$ cat src/rtl/fifo_ctrl_if.sv
// FWFT push/pop handshake plus memory-side controls for fifo_ctrl.
// Optional ovf/udf sticky flags appear when FIFO_CTRL_ERR_FLAGS_EN is defined.
interface fifo_ctrl_if #(
  parameter int ADDRSIZE = 9
);
  logic                wr_en;
  logic                rd_en;
  logic                full;
  logic                empty;
  logic                almost_full;
  logic                almost_empty;
  logic [ADDRSIZE:0]   count;
  logic [ADDRSIZE-1:0] mem_waddr;
  logic [ADDRSIZE-1:0] mem_raddr;
  logic                mem_wclken;
  logic                mem_wfull;
`ifdef FIFO_CTRL_ERR_FLAGS_EN
  logic                ovf;
  logic                udf;

  modport master (
    output wr_en, rd_en,
    input  full, empty, almost_full, almost_empty, count,
    input  mem_waddr, mem_raddr, mem_wclken, mem_wfull,
    input  ovf, udf
  );

  modport slave (
    input  wr_en, rd_en,
    output full, empty, almost_full, almost_empty, count,
    output mem_waddr, mem_raddr, mem_wclken, mem_wfull,
    output ovf, udf
  );
`else
  modport master (
    output wr_en, rd_en,
    input  full, empty, almost_full, almost_empty, count,
    input  mem_waddr, mem_raddr, mem_wclken, mem_wfull
  );

  modport slave (
    input  wr_en, rd_en,
    output full, empty, almost_full, almost_empty, count,
    output mem_waddr, mem_raddr, mem_wclken, mem_wfull
  );
`endif
endinterface

$ cat src/rtl/fifo_ctrl.sv
// Pointer/flag controller for the CNN->ELM dual-port feature-map FIFO.
// Define FIFO_CTRL_ERR_FLAGS_EN to add sticky ovf/udf error flags.
module fifo_ctrl #(
  parameter int ADDRSIZE   = 9,
  parameter int AFULL_LVL  = 508,
  parameter int AEMPTY_LVL = 4
) (
  input logic       wclk,
  input logic       wrst,
  fifo_ctrl_if.slave bus
);
  localparam int PW = ADDRSIZE + 1;
  localparam logic [ADDRSIZE:0] DEPTH_C = PW'(1 << ADDRSIZE);
  localparam logic [ADDRSIZE:0] AF_C    = PW'(AFULL_LVL);
  localparam logic [ADDRSIZE:0] AE_C    = PW'(AEMPTY_LVL);

  logic [ADDRSIZE:0] wptr, rptr, cnt;
  logic [ADDRSIZE:0] wptr_nxt, rptr_nxt, cnt_nxt;
  logic full_q, empty_q, af_q, ae_q;
  logic push_ok, pop_ok;

  assign push_ok = bus.wr_en & ~full_q;
  assign pop_ok  = bus.rd_en & ~empty_q;

  // Occupancy is the pointer distance, so wptr - rptr == count by construction.
  always_comb begin
    wptr_nxt = wptr + {{ADDRSIZE{1'b0}}, push_ok};
    rptr_nxt = rptr + {{ADDRSIZE{1'b0}}, pop_ok};
    cnt_nxt  = wptr_nxt - rptr_nxt;
  end

  always_ff @(posedge wclk) begin
    if (wrst) begin
      wptr    <= '0;
      rptr    <= '0;
      cnt     <= '0;
      full_q  <= 1'b0;
      empty_q <= 1'b1;
      af_q    <= 1'b0;
      ae_q    <= 1'b1;
    end else begin
      wptr    <= wptr_nxt;
      rptr    <= rptr_nxt;
      cnt     <= cnt_nxt;
      full_q  <= (cnt_nxt == DEPTH_C);
      empty_q <= (cnt_nxt == '0);
      af_q    <= (cnt_nxt >= AF_C);
      ae_q    <= (cnt_nxt <= AE_C);
    end
  end

  assign bus.full         = full_q;
  assign bus.empty        = empty_q;
  assign bus.almost_full  = af_q;
  assign bus.almost_empty = ae_q;
  assign bus.count        = cnt;
  assign bus.mem_waddr    = wptr[ADDRSIZE-1:0];
  assign bus.mem_raddr    = rptr[ADDRSIZE-1:0];
  assign bus.mem_wclken   = bus.wr_en;
  assign bus.mem_wfull    = full_q;

`ifdef FIFO_CTRL_ERR_FLAGS_EN
  logic ovf_q, udf_q;

  always_ff @(posedge wclk) begin
    if (wrst) begin
      ovf_q <= 1'b0;
      udf_q <= 1'b0;
    end else begin
      if (bus.wr_en & full_q)  ovf_q <= 1'b1;
      if (bus.rd_en & empty_q) udf_q <= 1'b1;
    end
  end

  assign bus.ovf = ovf_q;
  assign bus.udf = udf_q;
`endif
endmodule

$ cat src/flat_wrapper.sv
// flat-port wrapper written by rule: the top's interface ports become plain ports
module fifo_ctrl_flat 
#(
  parameter int ADDRSIZE   = 9,
  parameter int AFULL_LVL  = 508,
  parameter int AEMPTY_LVL = 4
)
  (wclk, wrst, bus_wr_en, bus_rd_en, bus_full, bus_empty, bus_almost_full, bus_almost_empty, bus_count, bus_mem_waddr, bus_mem_raddr, bus_mem_wclken, bus_mem_wfull);
  fifo_ctrl_if #(.ADDRSIZE(ADDRSIZE)) bus_i ();
  input logic wclk;
  input logic wrst;
  input wire logic [$bits(bus_i.wr_en)-1:0] bus_wr_en;
  input wire logic [$bits(bus_i.rd_en)-1:0] bus_rd_en;
  output wire logic [$bits(bus_i.full)-1:0] bus_full;
  output wire logic [$bits(bus_i.empty)-1:0] bus_empty;
  output wire logic [$bits(bus_i.almost_full)-1:0] bus_almost_full;
  output wire logic [$bits(bus_i.almost_empty)-1:0] bus_almost_empty;
  output wire logic [$bits(bus_i.count)-1:0] bus_count;
  output wire logic [$bits(bus_i.mem_waddr)-1:0] bus_mem_waddr;
  output wire logic [$bits(bus_i.mem_raddr)-1:0] bus_mem_raddr;
  output wire logic [$bits(bus_i.mem_wclken)-1:0] bus_mem_wclken;
  output wire logic [$bits(bus_i.mem_wfull)-1:0] bus_mem_wfull;
  assign bus_i.wr_en = bus_wr_en;
  assign bus_i.rd_en = bus_rd_en;
  assign bus_full = bus_i.full;
  assign bus_empty = bus_i.empty;
  assign bus_almost_full = bus_i.almost_full;
  assign bus_almost_empty = bus_i.almost_empty;
  assign bus_count = bus_i.count;
  assign bus_mem_waddr = bus_i.mem_waddr;
  assign bus_mem_raddr = bus_i.mem_raddr;
  assign bus_mem_wclken = bus_i.mem_wclken;
  assign bus_mem_wfull = bus_i.mem_wfull;
  fifo_ctrl #(.ADDRSIZE(ADDRSIZE), .AFULL_LVL(AFULL_LVL), .AEMPTY_LVL(AEMPTY_LVL)) u_core (.wclk(wclk), .wrst(wrst), .bus(bus_i));
endmodule
$ cat config.mk
export PLATFORM = asap7
export DESIGN_NAME = fifo_ctrl_flat
export DESIGN_NICKNAME = d
export VERILOG_FILES = /design/src/rtl/fifo_ctrl_if.sv /design/src/rtl/fifo_ctrl.sv /design/src/flat_wrapper.sv
export SDC_FILE = /design/constraint.sdc
export NUM_CORES = 1
export LEC_CHECK = 0
export BUFFER_PORTS_ARGS = -buffer_cell BUFx2_ASAP7_75t_R
export CORE_UTILIZATION = 55
export CORNER = TC
export CTS_CLUSTER_DIAMETER = 50
export DETAILED_ROUTE_END_ITERATION = 8
export PLACE_DENSITY_LB_ADDON = 0.15
export SYNTH_ARGS = -nofsm -noshare
export SYNTH_HDL_FRONTEND = slang
export SYNTH_SLANG_ARGS = --single-unit
$ cat constraint.sdc
# times in ps, capacitances in fF
create_clock -name wclk -period 590 [get_ports wclk]
set_input_delay 177 -clock wclk [delete_from_list [all_inputs] [get_ports wclk]]
set_output_delay 177 -clock wclk [all_outputs]
set_load 5 [all_outputs]
---- Word-level counts from Yosys, hierarchy flattened ----
Cells that the tools add are included.
Widths: inputs -> output; s select.
word-level totals
  bits in registers ....................... 34
  output and inout bits ................... 34
  logic and storage cells ................. 18
operators by class
  add/subtract/negate cells ............... 3
  $lt $le $gt $ge ......................... 2
  equality and inequality tests ........... 1
  bitwise logic cells ..................... 4
  reductions and logical operators ........ 1
operators with widths
  kind                  number
  $add 10x1->10         2
  $eq 10x10->1 const B  1
  $ge 10x9->1 const B   1
  $le 10x3->1 const B   1
  $logic_not 10->1      1
  $sub 10x10->10        1
  $and 1x1->1           2
  $not 1->1             2

---- Logic depth before layout (Yosys ltp) ----
  word-level depth ........................ 5
  depth in mapped cells ................... 11
  mapped depth without buffers ............ 11

---- Least setup slack after synthesis ----
Ideal clock, no wire load.
  kind .................................... input -> register
  start ................................... input port bus_wr_en
  end ..................................... register u_core.full_q, in the netlist u_core.bus.full
  library setup time ...................... 20.5 ps
  arrival ................................. 528.0 ps
  required time ........................... 569.5 ps
  path slack .............................. 41.5 ps
  stages .................................. 11
  buffers on the path ..................... 0
  cell sequence ........................... AND2x2 AND2x2 XNOR2x2 FAx1 FAx1 MAJx2 MAJx2 AO211x2 AO221x2 NOR2x2 AND5x2
between the ends
  word-level cells in the longest chain between the ends .. 4
ends and longest elaborated chain
  element                 RTL line            text
  start: declaration      flat_wrapper.sv:12  input wire logic [$bits(bus_i.wr_en)-1:0] bus_wr_en;
  $and 1x1->1             fifo_ctrl.sv:22     assign push_ok = bus.wr_en & ~full_q;
  $add 10x1->10           fifo_ctrl.sv:27     wptr_nxt = wptr + {{ADDRSIZE{1'b0}}, push_ok};
  $sub 10x10->10          fifo_ctrl.sv:29     cnt_nxt = wptr_nxt - rptr_nxt;
  $eq 10x10->1            fifo_ctrl.sv:45     full_q <= (cnt_nxt == DEPTH_C);
  end signal: assignment  fifo_ctrl.sv:45
  end: declaration        fifo_ctrl.sv:19     logic full_q, empty_q, af_q, ae_q;
No other way between the ends.
A chain may end at the register's enable or synchronous reset.

---- Final worst setup path ----
  start ................................... input port bus_wr_en
  end ..................................... register u_core.ae_q, in the netlist u_core.bus.almost_empty
between the ends
  word-level cells in the longest chain between the ends .. 4
ends and longest elaborated chain
  element                 RTL line         text
  $and 1x1->1             fifo_ctrl.sv:22
  $add 10x1->10           fifo_ctrl.sv:27
  $sub 10x10->10          fifo_ctrl.sv:29
  $le 10x3->1             fifo_ctrl.sv:48  ae_q <= (cnt_nxt <= AE_C);
  end signal: assignment  fifo_ctrl.sv:48
  end: declaration        fifo_ctrl.sv:19
No other way between the ends.

==> flow_summary.yaml <==
power_and_ir_drop:
  netSwitchingFraction: 0.338
  clkPwrFrac: 0.180
  p_int_mw: 0.121
  powerDensity_mw_per_mm2: 5120
  p_seq_frac: 0.446
  ir_drop_mv: 1.27
  power.leakage_nw: 34.0
  p_sw_mw: 0.0618
  combPwrFrac: 0.374
placement:
  hpwl_um: 415
  portBuffers: 37
  dpl_cell_area_um2: 35.1
  place.gp.congestion: 0.522
worst_hold_path:
  hold_class: "reg -> reg"
global_routing:
  grt_first_pass_wirelength_um: 840
  grt.total_usage: 0.0721
  grt_start_max_net_pins: 19
  grt_pass1_vias: 1934
  globalRoute.totalOverflow: 0
route:
  wl_m3_um: 232
  routed_via_density: 6.09
  wl_m4_um: 40
  route.detailed.drc: 0
  drt_iter0_drc: 20
  m2_length_um: 217
  wl_per_cell_um: 1.56
  vias: 1986
  drtPass1Iterations: 3
  drt_wl_total_um: 508
  drtAntennaViolNets: 0
clock_tree:
  clock_sinks: 34
  clk_pin_slew_worst_paths_ps: 30
  cts_tree: "built"
  ctsLongestPathBuffers: 2
  holdBufCountCts: 0
  cts-resized-gates: 0
  clk_latency_ps: 51
  h-tree-depth: 2
  tritoncts.num_buffers: 5
  cts_setup_buffers: 0
  root_buffer: "BUFx2"
critical_path:
  cp-start-kind: "input pin"
  path_class: "in -> reg"
  critPathRequiredTime_ps: 627
  crit_fanout: 4
  crit_path_end_kind: "register"
  crit_arrival_ps: 565
  critPathSlowestCell: "FAx1"
  cp_slowest_stage_delay_ps: 43
  worstPathCellList: "BUFx2, AND2x2, AND2x2, XNOR2x2, FAx1, FAx1, MAJx2, MAJx2, XNOR2x2, AND3x1, AND4x1, AO31x2"
synth:
  yosys.area.top_type: "DFFHQNx1"
  syn_nets: 256
  synth_area_um2: 32.5
  yosysSeqAreaShare: 0.305
  ys_warn_count: 1
  yosys-top-cells-area: "DFFHQNx1 30%, XNOR2x2 14%, AND2x2 6.2%"
  synthFlopType: "DFFHQNx1"
  synth.ff_latch_count: 34
  synth_cell_type_count: 32
  synthCells: 250
  synth_top_cell_area_share: 0.305
  postSynthAreaPerCell_um2: 0.130
  ys_async_sr_fraction: 0
flow_run:
  drv_cap: 0
sta:
  rsz0062_at_grt: "false"
  min_period_over_period: 0.895
  slew_headroom: 0.619
  final.min_clock_period_ps: 528
  fmax_mhz: 1890
  finClkSkew_ps: 4.48
  setup_violations: 0
  final.setup.tns_ps: 0
  hold_violations: 0
  tightest_slew_ps: 122
  drv_slew: 0
die:
  dieArea_um2: 93.9
  initial_utilization: 0.565
  die_h_um: 9.69
  dieWidth_um: 9.69
  ios: 38
  num_rows: 28
  core_area_um2: 57.6
cells_and_area:
  drive_gt1_frac: 0.474
  multi_input_area_um2: 19.3
  syn_to_final_growth_pct: 9.60
  nNetsFinal: 276
  diodes: 0
  nFillCells: 332
  fin_area_um2: 35.6
  regArea_um2: 9.91
outcome:
  status: "finished clean"
-- cells by family (layout without fill, tap and decap cells) --
group	count (synthesis)	after routing	synth area share
flip-flops	34	34	0.305
AO/OA/AOI/OAI	30	30	0.148
AND/OR/NAND/NOR	89	89	0.258
buffers and inverters	59	79	0.103
XOR/XNOR	31	31	0.153
adder cells (fa/ha/maj)	7	7	0.0327
-- sequential cells by signal, indices dropped and copies added, names as in the netlist --
register                 flops
u_core.bus.almost_empty      1
u_core.bus.almost_full       1
u_core.bus.count            10
u_core.bus.empty             1
u_core.bus.full              1
u_core.rptr                 10
u_core.wptr                 10
-- routing by layer --
metal	global-route usage	part of all wire	vias to the layer above
M1	-	-	839
M2	0.159	0.43	1055
M3	0.135	0.46	73
M4	0.0270	0.079	19
M5	0.0310	0.033	0
M6	0	0	0
M7	0	0	-
-- power by group through the flow --
stage / combinational, mW / clock [mW] / sequential, mW
after global placement: 0.0680 / 0 / 0.0844
after floorplan: 0.0574 / 0 / 0.0839
final: 0.0682 / 0.0328 / 0.0814
after detailed placement: 0.0686 / 0 / 0.0845
after global routing: 0.0712 / 0.0350 / 0.0817
after CTS: 0.0686 / 0.0332 / 0.0814
-- Yosys cell counts (all sizes together), types with 4 or more instances --
master / instances
NAND2: 8
DFFHQN: 34
MAJ: 5
AND4: 4
NOR2: 21
XNOR2: 28
AO31: 7
OR3: 5
OR2: 4
AND3: 10
OR4: 7
INV: 33
AND2: 23
AO21: 7
AND5: 4
BUF: 26
-- layout by cell type (no fill, tap or decap), drive strengths merged --
cell    count
XOR2        3
INV        33
NAND2       8
AO211       2
OA31        3
OAI22       1
AND2       23
OR4         7
NOR2       21
BUF        46
AND3       10
AND4        4
AOI211      2
XNOR2      28
AND5        4
OA21        1
OR5         3
OR3         5
AO221       1
MAJ         5
OAI21       1
AO32        1
AOI21       2
FA          2
DFFHQN     34
AO31        7
OR2         4
OA211       2
AO21        7
-- cell type report --
cell class                      count  share of cell area
Inverter                           33              0.0405
Sequential cell                    34               0.278
Timing Repair Buffer               39              0.0806
Clock buffer                        7              0.0143
Multi-Input combinational cell    157               0.541
Tap cell                           56              0.0458
-- final timing paths --
check	startpoint	to	depth (start not counted)	slack, ps
max	bus_wr_en	u_core.bus.almost_empty	12	62
min	u_core.wptr[9]	u_core.wptr[9]	2	81
max reg2reg	u_core.wptr[0]	u_core.bus.almost_empty	11	134
min reg2reg	u_core.wptr[9]	u_core.wptr[9]	2	81
-- critical path: cells and delay by family --
kind | cells | cell delay [ps]
XOR/XNOR | 2 | 76
AO/OA/AOI/OAI | 1 | 22
AND/OR/NAND/NOR | 4 | 119
buffers and inverters | 1 | 18
adder cells (fa/ha/maj) | 4 | 152
-- through the flow --
step	power, mW	utilization	hold slack [ps]	setup WS (ps)	std cells
after floorplan	0.141	-	78.7	41.5	250
after global placement	0.152	0.610	82.4	11.4	319
after detailed placement	0.153	0.610	82.2	5.05	319
after CTS	0.183	0.619	81.7	63.1	326
after global routing	0.188	0.619	83.8	54.1	326
final	0.182	0.619	81.4	61.8	326
No activity file was read; power rests on OpenSTA's default activity.
